Note: the PDK is modified. The flow below ran on IHP SG13G2 with a modified .lib file, in which the cells' delays, pin capacitances and power were randomly rescaled. The results are therefore not those of the original IHP SG13G2. The other PDK files (.lef, .gds, wire RC) are unchanged.

File: config.mk
export PLATFORM = ihp-sg13g2
export DESIGN_NAME = mem_master
export DESIGN_NICKNAME = d
export VERILOG_FILES = /design/src/rtl/mem_master.sv
export SDC_FILE = /design/constraint.sdc
export NUM_CORES = 1
export LEC_CHECK = 0
export ABC_CLOCK_PERIOD_IN_PS = 800
export BUFFER_PORTS_ARGS = -buffer_cell sg13g2_buf_2
export CORE_MARGIN = 20
export CORE_UTILIZATION = 40
export DETAILED_ROUTE_END_ITERATION = 8
export GPL_TIMING_DRIVEN = 0
export HOLD_SLACK_MARGIN = 0.08
export LIB_FILES = /design/modified/sg13g2_stdcell_typ_1p20V_25C.lib
export SKIP_LAST_GASP = 1
export SYNTH_ARGS = -nofsm -noshare
export SYNTH_HDL_FRONTEND = slang
export SYNTH_SLANG_ARGS = --single-unit
File: constraint.sdc
create_clock -name clk -period 0.8 [get_ports clk]
set_input_delay 0.16 -clock clk [delete_from_list [all_inputs] [get_ports clk]]
set_output_delay 0.16 -clock clk [all_outputs]
set_load 0.05 [all_outputs]
File: src/rtl/mem_master.sv
// mem_master: arbitrating fetch/data bus initiator for a start/ready word memory
module mem_master #(
  parameter int AW = 8,
  parameter int DW = 16,
  parameter int TIMEOUT = 15
) (
  input  logic          clk,
  input  logic          reset,
  input  logic          if_req,
  input  logic [AW-1:0] if_addr,
  output logic          if_ack,
  output logic [2*DW-1:0] if_instr,
  input  logic          d_req,
  input  logic          d_we,
  input  logic [AW-1:0] d_addr,
  input  logic [DW-1:0] d_wdata,
  output logic          d_ack,
  output logic [DW-1:0] d_rdata,
  output logic          mem_start,
  output logic          mem_rwn,
  output logic [AW-1:0] mem_addr,
  output logic [DW-1:0] mem_wdata,
  input  logic [DW-1:0] mem_rdata,
  input  logic          mem_ready,
  output logic          busy,
  output logic          err
);
  localparam int TW = $clog2(TIMEOUT + 1);
  typedef enum logic [1:0] {IDLE, ISSUE, WAIT, ACK} state_t;
  state_t state, state_nx;
  logic kind_fetch, we, idx, done, tout, last;
  logic [AW-1:0] addr;
  logic [DW-1:0] wdata;
  logic [TW-1:0] tcnt;
  assign mem_start = state == ISSUE && mem_ready;
  assign mem_addr = addr + AW'(idx);
  assign mem_rwn = kind_fetch | ~we;
  assign mem_wdata = wdata;
  assign busy = state != IDLE;
  assign if_ack = state == ACK && kind_fetch;
  assign d_ack = state == ACK && !kind_fetch;
  always_comb begin
    done = state == WAIT && mem_ready;
    tout = state == WAIT && !mem_ready && tcnt == TW'(TIMEOUT - 1);
    last = !(kind_fetch && !idx);
    state_nx = state == IDLE  ? ((d_req || if_req) ? ISSUE : IDLE) :
               state == ISSUE ? (mem_ready ? WAIT : ISSUE) :
               state == WAIT  ? ((tout || (done && last)) ? ACK : done ? ISSUE : WAIT) :
                                IDLE;
  end
  always_ff @(posedge clk) begin
    if (reset) begin
      state <= IDLE;
      kind_fetch <= 1'b0;
      we <= 1'b0;
      idx <= 1'b0;
      addr <= '0;
      wdata <= '0;
      tcnt <= '0;
      if_instr <= '0;
      d_rdata <= '0;
      err <= 1'b0;
    end else begin
      state <= state_nx;
      tcnt <= state == WAIT ? tcnt + 1'b1 : '0;
      if (state == IDLE && (d_req || if_req)) begin
        kind_fetch <= !d_req;
        we <= d_req && d_we;
        addr <= d_req ? d_addr : if_addr;
        wdata <= d_wdata;
        idx <= 1'b0;
      end
      if (tout) err <= 1'b1;
      if (done && !last) begin
        if_instr[2*DW-1:DW] <= mem_rdata;
        idx <= 1'b1;
      end
      if (done && last && kind_fetch) if_instr[DW-1:0] <= mem_rdata;
      if (done && !kind_fetch && !we) d_rdata <= mem_rdata;
    end
  end
endmodule

File: ihp-sg13g2_excerpts/config.mk
# From ihp-sg13g2/config.mk (excerpt)
# A value set with ?= is a default, which the design's own settings replace.
export DONT_USE_CELLS += \
sg13g2_lgcp_1 \
sg13g2_sighold \
sg13g2_slgcp_1 \
sg13g2_dfrbp_2
export IO_PLACER_V ?= Metal2
export IO_PLACER_H ?= Metal3
export MIN_ROUTING_LAYER    ?= Metal2
export MAX_ROUTING_LAYER    ?= Metal5
File: ihp-sg13g2_excerpts/tech.lef
# From ihp-sg13g2/lef/sg13g2_tech.lef (excerpt)
LAYER Metal1
  TYPE ROUTING ;
  DIRECTION HORIZONTAL ;
  PITCH 0.42 ;
  WIDTH 0.16 ;
END Metal1
LAYER Metal2
  TYPE ROUTING ;
  DIRECTION VERTICAL ;
  PITCH 0.48 ;
  WIDTH 0.20 ;
END Metal2
LAYER Metal3
  TYPE ROUTING ;
  DIRECTION HORIZONTAL ;
  PITCH 0.42 ;
  WIDTH 0.20 ;
END Metal3
LAYER Metal4
  TYPE ROUTING ;
  DIRECTION VERTICAL ;
  PITCH 0.48 ;
  WIDTH 0.20 ;
END Metal4
LAYER Metal5
  TYPE ROUTING ;
  DIRECTION HORIZONTAL ;
  PITCH 0.42 ;
  WIDTH 0.20 ;
END Metal5
# From ihp-sg13g2/lef/sg13g2_stdcell.lef (excerpt)
SITE CoreSite
  CLASS CORE ;
  SIZE 0.48 BY 3.78 ;
END CoreSite
File: ihp-sg13g2_excerpts/setRC.tcl
# From ihp-sg13g2/setRC.tcl (excerpt)
# kohm/um and pF/um, for estimates until the routed wires are extracted.
set_layer_rc -layer Metal2 -resistance 2.53519E-03 -capacitance 1.69121E-04
set_layer_rc -layer Metal3 -resistance 1.54329E-03 -capacitance 1.82832E-04
set_layer_rc -layer Metal4 -resistance 6.31424E-04 -capacitance 1.66454E-04
set_layer_rc -layer Metal5 -resistance 6.84051E-04 -capacitance 8.57431E-05
set_wire_rc -signal -resistance 2.07259E-03 -capacitance 1.73072E-04
set_wire_rc -clock -resistance 2.48603E-03 -capacitance 1.44812E-04
File: ihp-sg13g2_excerpts/modified/cells.lib
/* Modified .lib (not the original IHP SG13G2 values) */
/* Excerpt of the modified library that the flow read. Cells: for some kinds of gate, the type with
   the most instances after synthesis (run 1). Some cells of the worst setup path after synthesis
   (run 1) are included. Delay tables are given for some arcs of that path, cut to the rows and
   columns near its slews and loads. Of an arc's conditions, only those that set its delay on the
   path are kept. The other tables are samples, cut to their first index points. Everything else is
   left out. */
/* /design/modified/sg13g2_stdcell_typ_1p20V_25C.lib (modified) */
library (sg13g2_stdcell_typ_1p20V_25C) {
  delay_model : table_lookup;
  capacitive_load_unit (1,pf);
  leakage_power_unit : "1pW";
  time_unit : "1ns";
  voltage_unit : "1V";
  nom_voltage : 1.2;
  power_lut_template (POWER_7x7ds1) {
    variable_1 : input_transition_time;
    variable_2 : total_output_net_capacitance;
  }
  lu_table_template (TIMING_DELAY_7x7ds1) {
    variable_1 : input_net_transition;
    variable_2 : total_output_net_capacitance;
  }
  power_lut_template (passive_POWER_7x1ds1) {
    variable_1 : input_transition_time;
  }
  cell (sg13g2_a21oi_1) {
    area : 9.072;
    cell_leakage_power : 81.2787;
    pin (Y) {
      direction : "output";
      function : "!((A1*A2)+B1)";
      max_capacitance : 0.3;
      timing () {
        related_pin : "A1";
        timing_sense : negative_unate;
        timing_type : combinational;
        cell_rise (TIMING_DELAY_7x7ds1) {
          index_1 ("0.0186, 0.0966, 0.174");
          index_2 ("0.001, 0.0234");
          values ( \
            "0.0431574, 0.164407", \
            "0.066836, 0.194269", \
            "0.0797977, 0.219376" \
          );
        }
      }
    }
    pin (A1) {
      direction : "input";
      capacitance : 0.00232072;
    }
    pin (A2) {
      direction : "input";
      capacitance : 0.00234811;
    }
    pin (B1) {
      direction : "input";
      capacitance : 0.00221628;
    }
  }
  cell (sg13g2_and4_1) {
    area : 14.5152;
    cell_leakage_power : 82.0309;
    pin (X) {
      direction : "output";
      function : "(A*B*C*D)";
      max_capacitance : 0.3;
      timing () {
        related_pin : "A";
        timing_sense : positive_unate;
        timing_type : combinational;
        cell_rise (TIMING_DELAY_7x7ds1) {
          index_1 ("0.0186, 0.0966, 0.174");
          index_2 ("0.001, 0.0234");
          values ( \
            "0.0637185, 0.110124", \
            "0.0805616, 0.127351", \
            "0.094318, 0.141621" \
          );
        }
      }
    }
    pin (A) {
      direction : "input";
      capacitance : 0.00248826;
    }
    pin (B) {
      direction : "input";
      capacitance : 0.00262058;
    }
    pin (C) {
      direction : "input";
      capacitance : 0.00261575;
    }
    pin (D) {
      direction : "input";
      capacitance : 0.00262411;
    }
  }
  cell (sg13g2_buf_1) {
    area : 7.2576;
    cell_leakage_power : 58.468;
    pin (X) {
      direction : "output";
      function : "A";
      max_capacitance : 0.3;
      timing () {
        related_pin : "A";
        timing_sense : positive_unate;
        timing_type : combinational;
        cell_rise (TIMING_DELAY_7x7ds1) {
          index_1 ("0.0186, 0.0966, 0.174");
          index_2 ("0.001, 0.0234, 0.039");
          values ( \
            "0.0337966, 0.0784142, 0.108046", \
            "0.0564225, 0.101475, 0.131155", \
            "0.0705758, 0.11613, 0.145753" \
          );
        }
      }
    }
    pin (A) {
      direction : "input";
      capacitance : 0.00210495;
    }
  }
  cell (sg13g2_dfrbpq_1) {
    area : 48.9888;
    cell_leakage_power : 280.784;
    pin (Q) {
      direction : "output";
      function : "IQ";
      max_capacitance : 0.3;
      timing () {
        related_pin : "CLK";
        timing_sense : non_unate;
        timing_type : rising_edge;
        cell_rise (TIMING_DELAY_7x7ds1) {
          index_1 ("0.0186, 0.0966");
          index_2 ("0.001, 0.0234");
          values ( \
            "0.114108, 0.161736", \
            "0.141535, 0.189582" \
          );
        }
      }
    }
    pin (CLK) {
      direction : "input";
      capacitance : 0.00227114;
      internal_power () {
        rise_power (passive_POWER_7x1ds1) {
          index_1 ("0.0186, 0.0966, 0.174");
          values ( \
            "0.00927931, 0.00895482, 0.008977" \
          );
        }
      }
    }
    pin (D) {
      direction : "input";
      capacitance : 0.00116409;
    }
    pin (RESET_B) {
      direction : "input";
      capacitance : 0.00417106;
    }
    ff (IQ,IQN) {
      clear : "RESET_B'";
      clocked_on : "CLK";
      next_state : "D";
    }
  }
  cell (sg13g2_inv_1) {
    area : 5.4432;
    cell_leakage_power : 54.8128;
    pin (Y) {
      direction : "output";
      function : "!(A)";
      max_capacitance : 0.3;
      timing () {
        related_pin : "A";
        timing_sense : negative_unate;
        timing_type : combinational;
        cell_rise (TIMING_DELAY_7x7ds1) {
          index_1 ("0.0186, 0.0966, 0.174");
          index_2 ("0.001, 0.0234, 0.039");
          values ( \
            "0.0185082, 0.0764072, 0.115323", \
            "0.0358501, 0.114641, 0.155108", \
            "0.0445134, 0.144927, 0.190113" \
          );
        }
      }
    }
    pin (A) {
      direction : "input";
      capacitance : 0.00206456;
    }
  }
  cell (sg13g2_mux2_1) {
    area : 18.144;
    cell_leakage_power : 236.485;
    pin (X) {
      direction : "output";
      function : "(!S*A0)+(S*A1)";
      max_capacitance : 0.3;
      timing () {
        related_pin : "A0";
        timing_sense : positive_unate;
        timing_type : combinational;
        cell_rise (TIMING_DELAY_7x7ds1) {
          index_1 ("0.0186, 0.0966, 0.174");
          index_2 ("0.001, 0.0234");
          values ( \
            "0.0404365, 0.076582", \
            "0.0586134, 0.0949291", \
            "0.0709826, 0.107755" \
          );
        }
      }
      internal_power () {
        related_pin : "S";
        rise_power (POWER_7x7ds1) {
          index_1 ("0.0186, 0.0966, 0.174");
          index_2 ("0.001, 0.0234, 0.039");
          values ( \
            "0.00744295, 0.00775504, 0.00777759", \
            "0.00736805, 0.00766432, 0.00771221", \
            "0.00734247, 0.00758068, 0.00763119" \
          );
        }
      }
    }
    pin (A0) {
      direction : "input";
      capacitance : 0.0020298;
    }
    pin (A1) {
      direction : "input";
      capacitance : 0.00210577;
    }
    pin (S) {
      direction : "input";
      capacitance : 0.00368673;
    }
  }
  cell (sg13g2_nand3_1) {
    area : 9.072;
    cell_leakage_power : 70.6197;
    pin (Y) {
      direction : "output";
      function : "!(A*B*C)";
      max_capacitance : 0.3;
    }
    pin (A) {
      direction : "input";
      capacitance : 0.00276458;
    }
    pin (B) {
      direction : "input";
      capacitance : 0.00288911;
    }
    pin (C) {
      direction : "input";
      capacitance : 0.00286;
    }
  }
  cell (sg13g2_nand4_1) {
    area : 10.8864;
    pin (Y) {
      direction : "output";
      function : "!(A*B*C*D)";
      max_capacitance : 0.3;
      timing () {
        related_pin : "D";
        timing_sense : negative_unate;
        timing_type : combinational;
        cell_fall (TIMING_DELAY_7x7ds1) {
          index_1 ("0.0186, 0.0966, 0.174");
          index_2 ("0.001, 0.0234");
          values ( \
            "0.0497738, 0.156534", \
            "0.0652764, 0.173991", \
            "0.0759, 0.188062" \
          );
        }
      }
    }
    pin (A) {
      direction : "input";
      capacitance : 0.00275619;
    }
    pin (B) {
      direction : "input";
      capacitance : 0.00288993;
    }
    pin (C) {
      direction : "input";
      capacitance : 0.00290791;
    }
    pin (D) {
      direction : "input";
      capacitance : 0.00287937;
    }
  }
  cell (sg13g2_nor2b_1) {
    area : 9.072;
    cell_leakage_power : 80.76;
    pin (Y) {
      direction : "output";
      function : "!(A+!B_N)";
      max_capacitance : 0.3;
      internal_power () {
        related_pin : "B_N";
        rise_power (POWER_7x7ds1) {
          index_1 ("0.0186, 0.0966");
          index_2 ("0.001, 0.0234, 0.039");
          values ( \
            "0.00401657, 0.00417054, 0.00415955", \
            "0.00392486, 0.00412194, 0.00420818" \
          );
        }
      }
    }
    pin (A) {
      direction : "input";
      capacitance : 0.0026019;
    }
    pin (B_N) {
      direction : "input";
      capacitance : 0.00201668;
    }
  }
  cell (sg13g2_nor3_1) {
    area : 9.072;
    pin (Y) {
      direction : "output";
      function : "!(A+B+C)";
      max_capacitance : 0.3;
      timing () {
        related_pin : "B";
        timing_sense : negative_unate;
        timing_type : combinational;
        cell_rise (TIMING_DELAY_7x7ds1) {
          index_1 ("0.0186, 0.0966, 0.174, 0.3294");
          index_2 ("0.001, 0.0234");
          values ( \
            "0.0435106, 0.164801", \
            "0.0588546, 0.182325", \
            "0.068578, 0.198331", \
            "0.081399, 0.228888" \
          );
        }
      }
    }
    pin (A) {
      direction : "input";
      capacitance : 0.00267977;
    }
    pin (B) {
      direction : "input";
      capacitance : 0.00268981;
    }
    pin (C) {
      direction : "input";
      capacitance : 0.0025799;
    }
  }
  cell (sg13g2_o21ai_1) {
    area : 9.072;
    cell_leakage_power : 100.046;
    pin (Y) {
      direction : "output";
      function : "!((A1+A2)*B1)";
      max_capacitance : 0.3;
      timing () {
        related_pin : "A1";
        timing_sense : negative_unate;
        timing_type : combinational;
        cell_rise (TIMING_DELAY_7x7ds1) {
          index_1 ("0.0186, 0.0966");
          index_2 ("0.001, 0.0234, 0.039");
          values ( \
            "0.035426, 0.118522, 0.175422", \
            "0.0505346, 0.135697, 0.192746" \
          );
        }
      }
    }
    pin (A1) {
      direction : "input";
      capacitance : 0.00300068;
    }
    pin (A2) {
      direction : "input";
      capacitance : 0.00297313;
    }
    pin (B1) {
      direction : "input";
      capacitance : 0.00285657;
    }
  }
  cell (sg13g2_or3_2) {
    area : 14.5152;
    cell_leakage_power : 90.3041;
    pin (X) {
      direction : "output";
      function : "(A+B+C)";
      max_capacitance : 0.6;
      timing () {
        related_pin : "A";
        timing_sense : positive_unate;
        timing_type : combinational;
        cell_rise (TIMING_DELAY_7x7ds1) {
          index_1 ("0.0186, 0.0966");
          index_2 ("0.001, 0.0468");
          values ( \
            "0.0528728, 0.105169", \
            "0.0839539, 0.136752" \
          );
        }
      }
    }
    pin (A) {
      direction : "input";
      capacitance : 0.00271497;
    }
    pin (B) {
      direction : "input";
      capacitance : 0.00264762;
    }
    pin (C) {
      direction : "input";
      capacitance : 0.00251655;
    }
  }
  cell (sg13g2_tiehi) {
    area : 7.2576;
    cell_leakage_power : 43.5496;
    pin (L_HI) {
      direction : "output";
      function : "1";
    }
  }
  cell (sg13g2_xnor2_1) {
    area : 14.5152;
    cell_leakage_power : 120.756;
    pin (Y) {
      direction : "output";
      function : "!(A^B)";
      max_capacitance : 0.3;
    }
    pin (A) {
      direction : "input";
      capacitance : 0.00410391;
    }
    pin (B) {
      direction : "input";
      capacitance : 0.00371447;
    }
  }
  cell (sg13g2_xor2_1) {
    area : 14.5152;
    pin (X) {
      direction : "output";
      function : "(A^B)";
      max_capacitance : 0.3;
      timing () {
        related_pin : "B";
        timing_sense : positive_unate;
        timing_type : combinational;
        when : "!A";
        cell_rise (TIMING_DELAY_7x7ds1) {
          index_1 ("0.0186, 0.0966, 0.174");
          index_2 ("0.039, 0.0648");
          values ( \
            "0.163642, 0.246597", \
            "0.182817, 0.265982", \
            "0.194777, 0.277935" \
          );
        }
      }
    }
    pin (A) {
      direction : "input";
      capacitance : 0.00419405;
    }
    pin (B) {
      direction : "input";
      capacitance : 0.003749;
    }
  }
}
# results with the modified .lib
### Yosys cells after proc, flatten, opt, wreduce, memory -nomap -nowiden

Cells that the tools add are included.

| storage, ports and cells | value |
|---|---|
| bits in registers | 82 |
| memories kept | 0 |
| bits in writable memories | 0 |
| memory bits (read-only) | 0 |
| output and inout bits | 78 |
| latch bits | 0 |
| bits of input ports | 54 |

| cells by class | value |
|---|---|
| reduce and logical (&&, ||, !) cells | 26 |
| mux-type cells | 10 |
| bitwise gates (word level) | 3 |
| equal/unequal tests | 4 |
| div/mod/pow operators | 0 |
| add/sub/neg operators | 2 |
| shifts and indexed selects | 0 |
| order comparisons | 0 |
| $mul | 0 |

Operators by type and width:

| kind | count |
|---|---|
| logical AND 1 bit | 14 |
| two-way mux 2 bit | 6 |
| adder 8 x 1 -> 8 bit | 1 |
| two-way mux 8 bit | 1 |
| logical NOT 1 bit | 6 |
| adder 4 x 1 -> 4 bit (second input constant) | 1 |
| == test 2 bit (second input constant) | 2 |
| == test 4 bit (second input constant) | 1 |
| nonzero test 2 bit | 2 |
| two-way mux 1 bit | 3 |
| == test 2 x 1 -> 1 bit (second input constant) | 1 |
| logical NOT 2 bit | 1 |
| logical OR 1 bit | 2 |
| NOT 1 bit | 2 |
| OR reduction 2 bit | 1 |
| OR 1 bit | 1 |

### Logic depth before layout (Yosys ltp)

Gate-level depths: netlist (run 1).

| logic depth | value |
|---|---|
| word-level depth | 9 |
| gate-level depth with buffers | 5 |
| depth with buffers taken out | 4 |

### Worst setup path after synthesis (run 1)

OpenSTA, ideal clock, no wires.

| timing | value |
|---|---|
| path type | register to output |
| start point | register idx |
| end point | output mem_addr[7] |
| cell stages (with the launch flop) | 4 |
| required time | 640 ps |
| arrival | 558 ps |
| buffers on the path | 0 |
| setup slack | 82 ps |
| cells stage by stage | dfrbpq_1 nand4_1 nor3_1 xor2_1 |

| between the ends | value |
|---|---|
| cells in the longest elaborated chain, start to end | 1 |

RTL lines:

| element | RTL line | source |
|---|---|---|
| start: declaration | 31 | `logic kind_fetch, we, idx, done, tout, last;` |
| start signal: assignment | 56 | `idx <= 1'b0;` |
| start signal: assignment | 71 | `idx <= 1'b0;` |
| start signal: assignment | 76 | `idx <= 1'b1;` |
| adder 8 x 1 -> 8 bit | 36 | `assign mem_addr = addr + AW'(idx);` |
| end: declaration | 21 | `output logic [AW-1:0] mem_addr,` |

Every way passes these cells.

### Worst setup path in the final report (run 1)

| timing | value |
|---|---|
| start point | register addr[0] |
| end point | output mem_addr[7] |

| between the ends | value |
|---|---|
| cells in the longest elaborated chain, start to end | 1 |

RTL lines:

| element | RTL line | source |
|---|---|---|
| start: declaration | 32 | `logic [AW-1:0] addr;` |
| start signal: assignment | 69 | `addr <= d_req ? d_addr : if_addr;` |
| adder 8 x 1 -> 8 bit | 36 |  |

Every way passes these cells.

### The excerpt's cells in the synthesized netlist (run 1)

Instances and area:

| library cell | count | total area (um^2) |
|---|---|---|
| dfrbpq_1 | 82 | 4,017.1 |
| nor2b_1 | 65 | 589.7 |
| mux2_1 | 50 | 907.2 |
| a21oi_1 | 30 | 272.2 |
| nand3_1 | 21 | 190.5 |
| o21ai_1 | 19 | 172.4 |
| nor3_1 | 18 | 163.3 |
| buf_1 | 14 | 101.6 |
| xnor2_1 | 6 | 87.1 |
| xor2_1 | 5 | 72.6 |
| inv_1 | 5 | 27.2 |
| nand4_1 | 4 | 43.5 |
| and4_1 | 1 | 14.5 |
| or3_2 | 1 | 14.5 |
| tiehi | 1 | 7.3 |
| other types (15) | 45 | 571.5 |
| total | 367 | 7,252.2 |

### Slew, load and delay along the worst setup path after synthesis (run 1)

OpenSTA, ideal clock, no wires.

| launch | value |
|---|---|
| path type | register to output |
| launch clock arrival | 0.0000 ns |

Arc by arc:

| library cell | pins | transitions | slew at the input (ns) | output load (pF) | arc delay (ns) |
|---|---|---|---|---|---|
| dfrbpq_1 | CLK -> Q | rise -> rise | 0.0000 | 0.0206 | 0.1491 |
| nand4_1 | D -> Y | rise -> fall | 0.0674 | 0.0142 | 0.1230 |
| nor3_1 | B -> Y | fall -> rise | 0.1140 | 0.0038 | 0.0767 |
| xor2_1 | B -> X | rise -> rise | 0.0586 | 0.0500 | 0.2089 |

| at the end point | value |
|---|---|
| arrival | 0.5577 ns |
| required time | 0.6400 ns |
| setup slack | 0.0823 ns |

# results with the modified .lib
==> flow_results.xml, run 1 <==
<?xml version="1.0" encoding="UTF-8"?>
<metrics>
  <group name="run_status">
    <metric name="status" unit="">finished, violations left</metric>
    <metric name="failed_checks" unit="">fanout limit, setup timing</metric>
  </group>
  <group name="logic_synthesis">
    <metric name="register_bit_total_from_synthesis" unit="">82</metric>
    <metric name="mappedNetlistArea" unit="mm²">0.00725</metric>
    <metric name="synth.yosys.warnings" unit="">1</metric>
    <metric name="synth_top_area_share" unit="">0.554</metric>
    <metric name="postSynthAreaPerCell" unit="µm²">19.8</metric>
    <metric name="synth.area.top_cells" unit="">sg13g2_dfrbpq_1 55%, sg13g2_mux2_1 13%, sg13g2_nor2b_1 8.1%</metric>
    <metric name="synth.yosys.seq_area_share" unit="">0.554</metric>
    <metric name="postSynthCellCount" unit="">367</metric>
    <metric name="yosysUniqueCellTypes" unit="">30</metric>
    <metric name="yosysTopAreaCell" unit="">sg13g2_dfrbpq_1</metric>
  </group>
  <group name="setup_path">
    <metric name="path_max_fanout" unit="">5</metric>
    <metric name="critical_path_sink_type" unit="">output pin</metric>
    <metric name="start_kind" unit="">register</metric>
    <metric name="worstSetupPathType" unit="">register to output pin</metric>
    <metric name="cp.required" unit="ps">640</metric>
    <metric name="critPathArrivalTime" unit="ps">660</metric>
  </group>
  <group name="placed_design">
    <metric name="port_buffers" unit="">130</metric>
    <metric name="postPlaceCellArea" unit="mm²">0.00920</metric>
    <metric name="dp_hpwl" unit="µm">13300</metric>
    <metric name="gp_congestion" unit="">0.546</metric>
  </group>
  <group name="floorplanning">
    <metric name="die_y" unit="µm">175</metric>
    <metric name="ios" unit="">132</metric>
    <metric name="placeableCoreArea" unit="mm²">0.0173</metric>
    <metric name="tap-cell-count" unit="">0</metric>
    <metric name="floorplan.initialDensity" unit="">0.420</metric>
    <metric name="rows" unit="">34</metric>
    <metric name="die_w" unit="µm">175</metric>
    <metric name="die-area" unit="mm²">0.0305</metric>
  </group>
  <group name="global_route">
    <metric name="via_count_of_the_first_global_routing_pass" unit="">3692</metric>
    <metric name="global_route.overflow_total" unit="">0</metric>
    <metric name="global_route_usage_sum" unit="">0.0752</metric>
    <metric name="grt_start_max_net_pins" unit="">17</metric>
    <metric name="antenna_found_initial" unit="">0</metric>
    <metric name="global_route_wire_length_before_repair" unit="µm">25800</metric>
  </group>
  <group name="detailed_routing">
    <metric name="detailroute.wirelength.metal4" unit="µm">145</metric>
    <metric name="drtPass1Iterations" unit="">6</metric>
    <metric name="drt-vias-per-instance" unit="">5.05</metric>
    <metric name="avgRoutedWirePerCell" unit="µm">25.8</metric>
    <metric name="drt-initial-drc-count" unit="">136</metric>
    <metric name="detail_route.wirelength.metal2" unit="µm">9440</metric>
    <metric name="route.antenna.remaining_nets" unit="">0</metric>
    <metric name="drt_drc_violations_left" unit="">0</metric>
    <metric name="num_vias" unit="">3337</metric>
    <metric name="drt_wl_total" unit="µm">17000</metric>
    <metric name="route.metal3.wl" unit="µm">7460</metric>
  </group>
  <group name="sta">
    <metric name="maxClockFrequency" unit="GHz">1.22</metric>
    <metric name="timing_hold_violations_final" unit="">0</metric>
    <metric name="timing_max_transition_violations_final" unit="">0</metric>
    <metric name="relSlewSlack" unit="">0.949</metric>
    <metric name="finalWorstPathRequiredPeriod" unit="ps">823</metric>
    <metric name="grt_setup_unrepaired" unit="">yes</metric>
    <metric name="worstMarginPinSlew" unit="ps">127</metric>
    <metric name="report.final.setup_viol" unit="">3</metric>
    <metric name="pins_over_their_fanout_limit" unit="">1</metric>
    <metric name="layout_setup_ws" unit="ps">-22.9</metric>
    <metric name="layout_worst_path_cycle_share" unit="">1.03</metric>
    <metric name="worst_clock_skew" unit="ps">2.42</metric>
    <metric name="fin_hold_ws" unit="ps">88.6</metric>
    <metric name="setup_tns_after_final_layout" unit="ps">-51.5</metric>
  </group>
  <group name="clock_network">
    <metric name="clock-root-buffer" unit="">sg13g2_buf_4</metric>
    <metric name="tritoncts" unit="">done</metric>
    <metric name="cts_buffers" unit="">17</metric>
    <metric name="ctsLongestPathBuffers" unit="">2</metric>
    <metric name="worst_setup_hold_path_clk_slew" unit="ps">20</metric>
    <metric name="maximum_level_of_the_cts_h_tree" unit="">4</metric>
    <metric name="clock_insertion_delay_at_the_later_pin_of_the_skew_report" unit="ps">210</metric>
    <metric name="clock_sinks" unit="">82</metric>
  </group>
  <group name="finish">
    <metric name="design.final.nets" unit="">703</metric>
    <metric name="flow.area_growth_from_synthesis" unit="%">42.3</metric>
    <metric name="design_area" unit="mm²">0.0103</metric>
    <metric name="multi_input_comb_area" unit="mm²">0.00288</metric>
    <metric name="finalCoreUtilization" unit="">0.597</metric>
    <metric name="sequential_cell_area" unit="mm²">0.00403</metric>
    <metric name="share_of_final_layout_standard_cells_stronger_than_drive_strength_1" unit="">0.312</metric>
    <metric name="num_antenna_cells" unit="">0</metric>
    <metric name="filler_cells_inserted" unit="">921</metric>
  </group>
  <group name="power">
    <metric name="power" unit="mW">8.18</metric>
    <metric name="power.leakage" unit="nW">357</metric>
    <metric name="power_per_standard_cell_area" unit="mW/mm²">792</metric>
    <metric name="power.ir.vdd_worst" unit="mV">18.7</metric>
  </group>
  <group name="hold_path">
    <metric name="hold_path_class" unit="">input port to register</metric>
  </group>
  <group name="job">
    <metric name="maxCapViolCount" unit="">0</metric>
  </group>
</metrics>
==> cells in the final DEF, fill, tap and decap left out <==
cell type	n
sg13g2_buf_4	8
sg13g2_nor2_1	9
sg13g2_tiehi	82
sg13g2_nor2b_1	65
sg13g2_nor2_2	3
sg13g2_inv_4	1
sg13g2_buf_2	148
sg13g2_o21ai_1	19
sg13g2_dlygate4sd3_1	13
sg13g2_a21oi_1	30
sg13g2_dfrbpq_1	76
sg13g2_nand3_1	21
sg13g2_nand4_1	4
sg13g2_nor3_2	2
sg13g2_mux2_2	7
sg13g2_and2_1	1
sg13g2_nand2_1	4
sg13g2_and4_1	1
sg13g2_dfrbpq_2	6
sg13g2_inv_1	5
sg13g2_or3_2	1
sg13g2_buf_1	43
sg13g2_xnor2_1	6
sg13g2_buf_16	5
sg13g2_and3_1	1
sg13g2_buf_8	24
sg13g2_xor2_1	5
sg13g2_nor3_1	16
sg13g2_or2_1	1
sg13g2_mux2_1	50
sg13g2_nor2b_2	1
sg13g2_nand2b_1	2
sg13g2_a21o_1	1
==> per-layer routing <==
| metal | GRT usage | part of all wire |
|---|---|---|
| Metal4 | 0 | 0.0085 |
| Metal5 | 0 | 0 |
| Metal2 | 0.190 | 0.55 |
| Metal3 | 0.119 | 0.44 |
==> worst max-delay path, cell delays in order, from the launching register on <==
cell and delay [ps]:
sg13g2_dfrbpq_2 130, sg13g2_nand4_1 70, sg13g2_buf_4 60, sg13g2_nor3_2 50
sg13g2_xor2_1 80, sg13g2_buf_8 70
==> layout make-up <==
cell class / instances / area share
tie cells: 82 / 0.0577
repair buffers: 182 / 0.183
clock buffers: 31 / 0.0503
multi-input cells: 250 / 0.279
inverters: 6 / 0.00369
plain buffers: 28 / 0.0357
flip-flops and latches: 82 / 0.390
==> cells by family (layout without fill, tap and decap cells) <==
logic type,Yosys count,in the layout,synth area share
simple gates,132,132,0.165
flops,82,82,0.554
mux,57,57,0.144
compound gates,50,50,0.0630
buf+inv,34,247,0.0505
xor+xnor,11,11,0.0220
other cells,1,82,0.00100
==> final timing paths <==
path          startpoint            end  cells after the start  slack (ps)
max              addr[0]    mem_addr[7]                      5         -20
min          d_wdata[15]  mem_wdata[15]                      3          90
max reg2reg     state[0]   if_instr[25]                      7          60
min reg2reg      tcnt[0]        tcnt[0]                      1         210
==> sequential cells by signal, indices dropped and copies added, names as in the netlist <==
| name | flops |
|---|---|
| state | 2 |
| if_instr | 32 |
| addr | 8 |
| mem_wdata | 16 |
| err | 1 |
| tcnt | 4 |
| kind_fetch | 1 |
| we | 1 |
| d_rdata | 16 |
| idx | 1 |
==> stage by stage <==
| stage | instances | setup slack (ps) |
|---|---|---|
| 2_1_floorplan | 448 | 82.3 |
| 6_report | 661 | -22.9 |
| 3_3_place_gp | 578 | 47.4 |
| 4_1_cts | 655 | -20.5 |
| 3_5_place_dp | 603 | -19.3 |
| 5_1_grt | 661 | -73.3 |
==> where the power goes <==
group | total (mW) | switching, mW | internal, mW
Combinational | 1.05 | 0.658 | 0.394
Clock | 2.23 | 1.02 | 1.21
Sequential | 4.90 | 0.0572 | 4.84
Total | 8.18 | 1.74 | 6.44
==> synthesized netlist by cell type <==
| library cell | instances |
|---|---|
| sg13g2_nand2_1 | 4 |
| sg13g2_nor2_1 | 11 |
| sg13g2_buf_1 | 14 |
| sg13g2_xnor2_1 | 6 |
| sg13g2_inv_2 | 1 |
| sg13g2_nor2b_1 | 65 |
| sg13g2_and3_1 | 1 |
| sg13g2_nor2b_2 | 1 |
| sg13g2_buf_8 | 1 |
| sg13g2_mux2_1 | 50 |
| sg13g2_or2_1 | 1 |
| sg13g2_buf_16 | 2 |
| sg13g2_xor2_1 | 5 |
| sg13g2_and2_1 | 1 |
| sg13g2_tiehi | 1 |
| sg13g2_a21oi_1 | 30 |
| sg13g2_inv_1 | 5 |
| sg13g2_nand3_1 | 21 |
| sg13g2_buf_2 | 8 |
| sg13g2_o21ai_1 | 19 |
| sg13g2_nor3_1 | 18 |
| sg13g2_buf_4 | 3 |
| sg13g2_a21o_1 | 1 |
| sg13g2_and4_1 | 1 |
| sg13g2_or3_2 | 1 |
| sg13g2_nor2_2 | 1 |
| sg13g2_dfrbpq_1 | 82 |
| sg13g2_nand2b_1 | 2 |
| sg13g2_mux2_2 | 7 |
| sg13g2_nand4_1 | 4 |
==> timing repair <==
item / CTS / global route
gates resized for setup: 27 / 17
setup buffers: 8 / 7
endpoints found under the setup margin: 15 / 28
pin swaps: 4 / 5
hold endpoints to repair: 13 / 0
hold buffers: 13 / 0
(Power assumes the default switching activity.)
==> inputs of run 2 (changes only) <==
- ABC_AREA: unset -> 1
- BUFFER_PORTS_ARGS: -buffer_cell sg13g2_buf_2 -> -buffer_cell sg13g2_buf_1
- PLACE_DENSITY: unset -> 0.66
# results with the modified .lib
==> run 2 against run 1 <==
Die area is 4.0% lower; the run still ends with fanout limit, setup timing unresolved; critical path depth stayed put; combinational power is 9% higher; setup slack worse by 40 ps; total power is 2.1% higher; synthesized cell count is 6.0% higher; sequential power is 2% higher; wire length is 2.6% higher.
==> flow_results.xml, run 2 <==
<?xml version="1.0" encoding="UTF-8"?>
<metrics>
  <group name="run_status">
    <metric name="status" unit="">finished, violations left</metric>
    <metric name="failed_checks" unit="">fanout limit, setup timing</metric>
  </group>
  <group name="global_route">
    <metric name="antenna_found_initial" unit="">0</metric>
    <metric name="metal4_usage" unit="">0.000942</metric>
    <metric name="global_route_wire_length_before_repair" unit="µm">26200</metric>
    <metric name="grt_start_max_net_pins" unit="">17</metric>
    <metric name="global_route_usage_sum" unit="">0.0824</metric>
    <metric name="via_count_of_the_first_global_routing_pass" unit="">3659</metric>
    <metric name="use_metal2" unit="">0.217</metric>
    <metric name="use_metal3" unit="">0.123</metric>
    <metric name="global_route.overflow_total" unit="">0</metric>
    <metric name="global_route.peak_usage_layer" unit="">Metal2</metric>
  </group>
  <group name="setup_path">
    <metric name="count_of_cells_along_the_worst_register_to_register_path" unit="">7</metric>
    <metric name="path_max_fanout" unit="">4</metric>
    <metric name="start_kind" unit="">register</metric>
    <metric name="cp.required" unit="ps">640</metric>
    <metric name="path_cells" unit="">nand3_1 &gt; nor3_2 &gt; nand4_1 &gt; xnor2_1 &gt; buf_8</metric>
    <metric name="worstSetupPathType" unit="">register to output pin</metric>
    <metric name="timing.critical_path.from" unit="">idx</metric>
    <metric name="regToRegStartpoint" unit="">state[1]</metric>
    <metric name="critPathArrivalTime" unit="ps">700</metric>
    <metric name="r2r_setup_slack" unit="ps">60</metric>
    <metric name="critPathMaxStageDelay" unit="ps">130</metric>
    <metric name="slowest_stage" unit="">sg13g2_dfrbpq_2</metric>
    <metric name="critical_path_sink_type" unit="">output pin</metric>
    <metric name="regToRegEndpoint" unit="">mem_wdata[4]</metric>
    <metric name="worstSetupEndpoint" unit="">mem_addr[7]</metric>
  </group>
  <group name="finish">
    <metric name="num_antenna_cells" unit="">0</metric>
    <metric name="mostFrequentLayoutCell" unit="">sg13g2_buf_1</metric>
    <metric name="regMostFlops" unit="">if_instr</metric>
    <metric name="flow.area_growth_from_synthesis" unit="%">42.8</metric>
    <metric name="layout.cells.most_common_list" unit="">138 x sg13g2_buf_1, 82 x sg13g2_tiehi, 76 x sg13g2_dfrbpq_1</metric>
    <metric name="largest_register_ff_count" unit="">32</metric>
    <metric name="filler_cells_inserted" unit="">883</metric>
    <metric name="design.final.nets" unit="">733</metric>
    <metric name="share_of_final_layout_standard_cells_stronger_than_drive_strength_1" unit="">0.156</metric>
  </group>
  <group name="sta">
    <metric name="relSlewSlack" unit="">0.932</metric>
    <metric name="layout_setup_ws" unit="ps">-63.2</metric>
    <metric name="grt_setup_unrepaired" unit="">yes</metric>
    <metric name="worstMarginPinSlew" unit="ps">171</metric>
    <metric name="finalWorstPathRequiredPeriod" unit="ps">863</metric>
    <metric name="worst_clock_skew" unit="ps">1.98</metric>
    <metric name="maxClockFrequency" unit="GHz">1.16</metric>
    <metric name="layout_worst_path_cycle_share" unit="">1.08</metric>
    <metric name="pins_over_their_fanout_limit" unit="">1</metric>
    <metric name="report.final.setup_viol" unit="">4</metric>
    <metric name="timing_hold_violations_final" unit="">0</metric>
    <metric name="timing_max_transition_violations_final" unit="">0</metric>
    <metric name="setup_tns_after_final_layout" unit="ps">-207</metric>
  </group>
  <group name="power">
    <metric name="clock_power_share" unit="">0.267</metric>
    <metric name="pwr-share-seq" unit="">0.597</metric>
    <metric name="power_per_standard_cell_area" unit="mW/mm²">850</metric>
    <metric name="share_comb_of_total_power" unit="">0.136</metric>
    <metric name="power.share.switching" unit="">0.226</metric>
    <metric name="power.ir.vdd_worst" unit="mV">6.00</metric>
    <metric name="p_switching" unit="mW">1.89</metric>
    <metric name="power.leakage" unit="nW">329</metric>
    <metric name="intPower" unit="mW">6.46</metric>
  </group>
  <group name="floorplanning">
    <metric name="rows" unit="">33</metric>
    <metric name="placeableCoreArea" unit="mm²">0.0163</metric>
    <metric name="die_w" unit="µm">171</metric>
    <metric name="floorplan.initialDensity" unit="">0.422</metric>
    <metric name="die_y" unit="µm">171</metric>
    <metric name="ios" unit="">132</metric>
    <metric name="tap-cell-count" unit="">0</metric>
    <metric name="die-area" unit="mm²">0.0293</metric>
  </group>
  <group name="logic_synthesis">
    <metric name="yosysTopAreaCell" unit="">sg13g2_dfrbpq_1</metric>
    <metric name="postSynthAreaPerCell" unit="µm²">17.7</metric>
    <metric name="mappedNetlistArea" unit="mm²">0.00687</metric>
    <metric name="register_bit_total_from_synthesis" unit="">82</metric>
    <metric name="ys_flop_type" unit="">sg13g2_dfrbpq_1</metric>
    <metric name="yosys.cell_count.top_type" unit="">sg13g2_dfrbpq_1</metric>
    <metric name="synth.area.top_cells" unit="">sg13g2_dfrbpq_1 58%, sg13g2_o21ai_1 9.6%, sg13g2_a21oi_1 8.7%</metric>
    <metric name="synth_top_area_share" unit="">0.584</metric>
    <metric name="yosysUniqueCellTypes" unit="">23</metric>
    <metric name="synthTopCellsByCount" unit="">82 x sg13g2_dfrbpq_1, 73 x sg13g2_o21ai_1, 66 x sg13g2_a21oi_1</metric>
    <metric name="postSynthCellCount" unit="">389</metric>
    <metric name="synth.yosys.seq_area_share" unit="">0.584</metric>
    <metric name="synth.yosys.warnings" unit="">1</metric>
  </group>
  <group name="detailed_routing">
    <metric name="drt_drc_violations_left" unit="">0</metric>
    <metric name="route.antenna.remaining_nets" unit="">0</metric>
    <metric name="drtPass1Iterations" unit="">4</metric>
    <metric name="drt-vias-per-instance" unit="">5.04</metric>
    <metric name="drt_wl_total" unit="µm">17500</metric>
    <metric name="drt-initial-drc-count" unit="">144</metric>
    <metric name="num_vias" unit="">3483</metric>
    <metric name="avgRoutedWirePerCell" unit="µm">25.3</metric>
  </group>
  <group name="clock_network">
    <metric name="clock_sinks" unit="">82</metric>
    <metric name="maximum_level_of_the_cts_h_tree" unit="">4</metric>
    <metric name="cts_buffers" unit="">17</metric>
    <metric name="clock_insertion_delay_at_the_later_pin_of_the_skew_report" unit="ps">210</metric>
    <metric name="ctsLongestPathBuffers" unit="">2</metric>
    <metric name="worst_setup_hold_path_clk_slew" unit="ps">20</metric>
    <metric name="tritoncts" unit="">done</metric>
    <metric name="clock-root-buffer" unit="">sg13g2_buf_4</metric>
  </group>
  <group name="job">
    <metric name="maxCapViolCount" unit="">0</metric>
  </group>
  <group name="placed_design">
    <metric name="pre_cts_ws" unit="ps">-328</metric>
    <metric name="port_buffers" unit="">130</metric>
    <metric name="gp_congestion" unit="">0.508</metric>
    <metric name="dp_hpwl" unit="µm">13800</metric>
  </group>
  <group name="hold_path">
    <metric name="hold_path_class" unit="">input port to register</metric>
  </group>
</metrics>
run 2: cell count changes in the layout (fill, tap and decap cells not counted), moves of 10 or more:
| cell | previous run | this run |
|---|---|---|
| sg13g2_inv_1 | 5 | 60 |
| sg13g2_buf_2 | 148 | 39 |
| sg13g2_buf_8 | 24 | 34 |
| sg13g2_buf_1 | 43 | 138 |
| sg13g2_a21oi_1 | 30 | 66 |
| sg13g2_nor3_1 | 16 | 5 |
| sg13g2_nor2b_1 | 65 | 0 |
| sg13g2_o21ai_1 | 19 | 73 |
| sg13g2_mux2_1 | 50 | 0 |
| sg13g2_nand3_1 | 21 | 7 |
| sg13g2_a21oi_2 | 0 | 15 |
| sg13g2_dlygate4sd3_1 | 13 | 31 |
run 2: timing repair:
action | CTS | global route
setup endpoints to repair | 31 | 61
endpoints found under the hold margin | 32 | 1
hold buffers | 30 | 1
setup buffers | 4 | 2
pin swaps | 5 | 6
resized for setup | 27 | 21
run 2: metrics by stage:
| step | cells | cell area (µm²) | util | power (mW) | hold WS (ps) |
|---|---|---|---|---|---|
| 5_1_grt | 691 | 9820 | 0.603 | 8.67 | 87.8 |
| 3_5_place_dp | 624 | 8580 | 0.527 | 6.00 | 178 |
| 6_report | 691 | 9820 | 0.603 | 8.35 | 96.8 |
| 3_3_place_gp | 600 | 8410 | 0.516 | 5.94 | 173 |
| 2_1_floorplan | 470 | 7460 | - | 5.69 | 165 |
| 4_1_cts | 689 | 9730 | 0.597 | 8.36 | 82.9 |
run 2: logic make-up (layout without fill, tap and decap cells):
group,Yosys count,after routing,share of synthesized area
compound gates,155,155,0.217
buf+inv,88,309,0.113
flops,82,82,0.584
simple gates,54,54,0.0660
xor+xnor,9,9,0.0190
other cells,1,82,0.00106
run 2: power groups by stage:
stage          Clock [mW]  Combinational, mW  Sequential, mW
2_1_floorplan           0              0.476            5.21
3_3_place_gp            0              0.945            5.00
3_5_place_dp            0              0.990            5.01
4_1_cts              2.28               1.11            4.98
5_1_grt              2.44               1.24            5.00
6_report             2.23               1.14            4.98
run 2: critical path: cells and delay by family, from the launching register on:
family | cells | cell delay [ps]
AND/OR/NAND/NOR | 3 | 220
flip-flops | 1 | 130
XOR/XNOR | 1 | 70
buffers and inverters | 1 | 60
run 2: worst min-delay path by stage:
| stage | cells after the start | slack [ps] | endpoint | start |
|---|---|---|---|---|
| floorplan | 1 | 170 | tcnt[0] | tcnt[0] |
| global placement | 1 | 170 | tcnt[0] | tcnt[0] |
| detailed placement | 1 | 180 | tcnt[0] | tcnt[0] |
| CTS | 3 | 80 | we | d_we |
| global route | 3 | 90 | d_rdata[0] | mem_rdata[0] |
| finish | 3 | 100 | d_rdata[0] | mem_rdata[0] |
run 2: layer usage:
layer   up-vias  wire [µm]  part of all wire
Metal5        -          0                 0
Metal4        0        319             0.018
Metal3       52       7350              0.42
Metal2     1571       9810              0.56
Metal1     1860          -                 -
run 2: layout make-up:
type	count	area, µm²	share of cell area
Timing Repair Buffer	190	1810	0.184
Tie cell	82	595	0.0606
Multi-Input combinational cell	218	2090	0.213
Clock buffer	31	519	0.0529
Buffer	25	396	0.0403
Inverter	63	381	0.0388
Sequential cell	82	4030	0.410
==> inputs of run 3 (changes only) <==
- SETUP_SLACK_MARGIN: unset -> 0.1
# results with the modified .lib
==> run 3 against run 2 <==
Critical path type unchanged; combinational power grew 9.6%; clock power is essentially flat; sequential power is essentially flat; final cell count grew 2.9%; largest cell class unchanged; via count grew 1.4%; critical path depth grew 1; largest power group unchanged; non-clock buffer count grew 20; the flow still finishes with violations (fanout limit, setup timing); clock-buffer cell count is the same; sequential share of layout area shrank 2.0 points; hold slack lost 9.4 ps; core utilization grew 3.1 points.
==> flow_results.xml, run 3 (synthesis results as in run 2) <==
<?xml version="1.0" encoding="UTF-8"?>
<metrics>
  <group name="clock_network">
    <metric name="ctsLongestPathBuffers" unit="">2</metric>
    <metric name="clock_sinks" unit="">82</metric>
    <metric name="tritoncts" unit="">done</metric>
    <metric name="cts_buffers" unit="">17</metric>
    <metric name="clock_insertion_delay_at_the_later_pin_of_the_skew_report" unit="ps">210</metric>
    <metric name="maximum_level_of_the_cts_h_tree" unit="">4</metric>
    <metric name="clock-root-buffer" unit="">sg13g2_buf_4</metric>
    <metric name="worst_setup_hold_path_clk_slew" unit="ps">20</metric>
  </group>
  <group name="sta">
    <metric name="maxClockFrequency" unit="GHz">1.13</metric>
    <metric name="timing_hold_violations_final" unit="">0</metric>
    <metric name="layout_setup_ws" unit="ps">-82.0</metric>
    <metric name="fin_hold_ws" unit="ps">87.4</metric>
    <metric name="relSlewSlack" unit="">0.933</metric>
    <metric name="worstMarginPinSlew" unit="ps">168</metric>
    <metric name="finalWorstPathRequiredPeriod" unit="ps">882</metric>
    <metric name="layout_worst_path_cycle_share" unit="">1.10</metric>
    <metric name="grt_setup_unrepaired" unit="">yes</metric>
    <metric name="report.final.setup_viol" unit="">5</metric>
    <metric name="pins_over_their_fanout_limit" unit="">1</metric>
    <metric name="timing_max_transition_violations_final" unit="">0</metric>
    <metric name="worst_clock_skew" unit="ps">2.13</metric>
  </group>
  <group name="detailed_routing">
    <metric name="top_signal_layer_used" unit="">Metal4</metric>
    <metric name="detailroute.wirelength.metal4" unit="µm">424</metric>
    <metric name="drt-vias-per-instance" unit="">4.97</metric>
    <metric name="detail_route.wirelength.metal2" unit="µm">9800</metric>
    <metric name="drt_drc_violations_left" unit="">0</metric>
    <metric name="drt_wl_total" unit="µm">17600</metric>
    <metric name="drtPass1Iterations" unit="">4</metric>
    <metric name="avgRoutedWirePerCell" unit="µm">24.7</metric>
    <metric name="drt-initial-drc-count" unit="">86</metric>
    <metric name="route.metal3.wl" unit="µm">7350</metric>
    <metric name="route.antenna.remaining_nets" unit="">0</metric>
    <metric name="num_vias" unit="">3533</metric>
  </group>
  <group name="floorplanning">
    <metric name="die_w" unit="µm">171</metric>
    <metric name="rows" unit="">33</metric>
    <metric name="ios" unit="">132</metric>
    <metric name="die-area" unit="mm²">0.0293</metric>
    <metric name="floorplan.initialDensity" unit="">0.422</metric>
    <metric name="tap-cell-count" unit="">0</metric>
    <metric name="placeableCoreArea" unit="mm²">0.0163</metric>
    <metric name="die_y" unit="µm">171</metric>
  </group>
  <group name="global_route">
    <metric name="global_route_wire_length_before_repair" unit="µm">25900</metric>
    <metric name="global_route_usage_sum" unit="">0.0811</metric>
    <metric name="antenna_found_initial" unit="">0</metric>
    <metric name="grt_start_max_net_pins" unit="">17</metric>
    <metric name="via_count_of_the_first_global_routing_pass" unit="">3703</metric>
    <metric name="global_route.overflow_total" unit="">0</metric>
  </group>
  <group name="placed_design">
    <metric name="port_buffers" unit="">130</metric>
    <metric name="gp_congestion" unit="">0.507</metric>
    <metric name="dp_hpwl" unit="µm">13800</metric>
    <metric name="pre_cts_ws" unit="ps">-326</metric>
  </group>
  <group name="setup_path">
    <metric name="cp.required" unit="ps">640</metric>
    <metric name="regToRegStartpoint" unit="">state[0]</metric>
    <metric name="r2r_setup_slack" unit="ps">70</metric>
    <metric name="critPathArrivalTime" unit="ps">720</metric>
    <metric name="critical_path_sink_type" unit="">output pin</metric>
    <metric name="regToRegEndpoint" unit="">state[1]</metric>
    <metric name="count_of_cells_along_the_worst_register_to_register_path" unit="">12</metric>
    <metric name="path_max_fanout" unit="">4</metric>
    <metric name="worstSetupPathType" unit="">register to output pin</metric>
    <metric name="start_kind" unit="">register</metric>
  </group>
  <group name="finish">
    <metric name="largest_register_ff_count" unit="">32</metric>
    <metric name="share_of_final_layout_standard_cells_stronger_than_drive_strength_1" unit="">0.190</metric>
    <metric name="design.final.nets" unit="">753</metric>
    <metric name="flow.area_growth_from_synthesis" unit="%">50.1</metric>
    <metric name="layout.cells.most_common_list" unit="">152 x sg13g2_buf_1, 82 x sg13g2_tiehi, 76 x sg13g2_dfrbpq_1</metric>
    <metric name="regMostFlops" unit="">if_instr</metric>
    <metric name="num_antenna_cells" unit="">0</metric>
    <metric name="mostFrequentLayoutCell" unit="">sg13g2_buf_1</metric>
  </group>
  <group name="job">
    <metric name="maxCapViolCount" unit="">0</metric>
  </group>
  <group name="run_status">
    <metric name="failed_checks" unit="">fanout limit, setup timing</metric>
    <metric name="status" unit="">finished, violations left</metric>
  </group>
  <group name="hold_path">
    <metric name="min_from" unit="">mem_rdata[15]</metric>
    <metric name="worst_hold_path.num_cells" unit="">3</metric>
    <metric name="hold_path_end" unit="">d_rdata[15]</metric>
    <metric name="hold_path_class" unit="">input port to register</metric>
  </group>
  <group name="power">
    <metric name="p_switching" unit="mW">1.91</metric>
    <metric name="clock_power_share" unit="">0.262</metric>
    <metric name="power_per_standard_cell_area" unit="mW/mm²">818</metric>
    <metric name="power.share.switching" unit="">0.226</metric>
    <metric name="intPower" unit="mW">6.53</metric>
    <metric name="pwr-share-seq" unit="">0.591</metric>
    <metric name="power.leakage" unit="nW">316</metric>
    <metric name="share_comb_of_total_power" unit="">0.148</metric>
    <metric name="power.ir.vdd_worst" unit="mV">9.82</metric>
  </group>
</metrics>
run 3: cell count changes in the layout (fill, tap and decap cells not counted), sizes merged:
cell,previous run,this run
buf,215,240
dlygate4sd3,31,26
run 3: repair_timing:
action	in CTS	in global routing
gates resized for setup	67	40
setup buffers	20	10
endpoints found under the hold margin	30	0
setup endpoints to repair	86	72
hold buffers	26	0
pin swaps	7	10
run 3: layout make-up:
cell class,count,area (µm²)
Multi-Input combinational cell,218,2160
Tie cell,82,595
Timing Repair Buffer,210,2180
Sequential cell,82,4030
Clock buffer,31,519
Inverter,63,390
Buffer,25,445
Fill cell,807,5970
run 3: worst max path at each step:
| stage | start | to | depth (start not counted) |
|---|---|---|---|
| 2_1_floorplan | idx | mem_addr[7] | 4 |
| 5_1_grt | addr[0] | mem_addr[7] | 5 |
| 6_report | addr[0] | mem_addr[5] | 6 |
| 4_1_cts | addr[0] | mem_addr[5] | 6 |
| 3_5_place_dp | d_req | mem_wdata[6] | 12 |
| 3_3_place_gp | idx | mem_addr[7] | 5 |
run 3: per-layer routing:
layer,GRT usage,up-vias
Metal5,0,-
Metal4,0,0
Metal3,0.121,60
Metal2,0.215,1568
Metal1,-,1905
run 3: power by group through the flow:
stage	combinational, mW	clock, mW	sequential (mW)
after CTS	1.16	2.28	4.98
final	1.25	2.21	4.98
after floorplan	0.477	0	5.21
after detailed placement	0.993	0	5.01
after global routing	1.36	2.43	5.00
after global placement	0.948	0	5.00
run 3: worst max-delay path, cell delays in order (launching register included):
cell	delay, ps
sg13g2_dfrbpq_2	130
sg13g2_nand3_1	70
sg13g2_nor3_2	100
sg13g2_buf_1	60
sg13g2_nand2_1	30
sg13g2_xnor2_1	60
sg13g2_buf_8	60
run 3: through the flow:
stage	TNS [ps]	total power [mW]	cell area (µm²)	std cells	util
final	-283	8.44	10300	711	0.634
after global routing	-570	8.79	10300	711	0.634
after CTS	-340	8.43	9960	701	0.612
after detailed placement	-9880	6.00	8590	624	0.527
after global placement	0	5.94	8410	600	0.517
after floorplan	0	5.69	7470	470	-
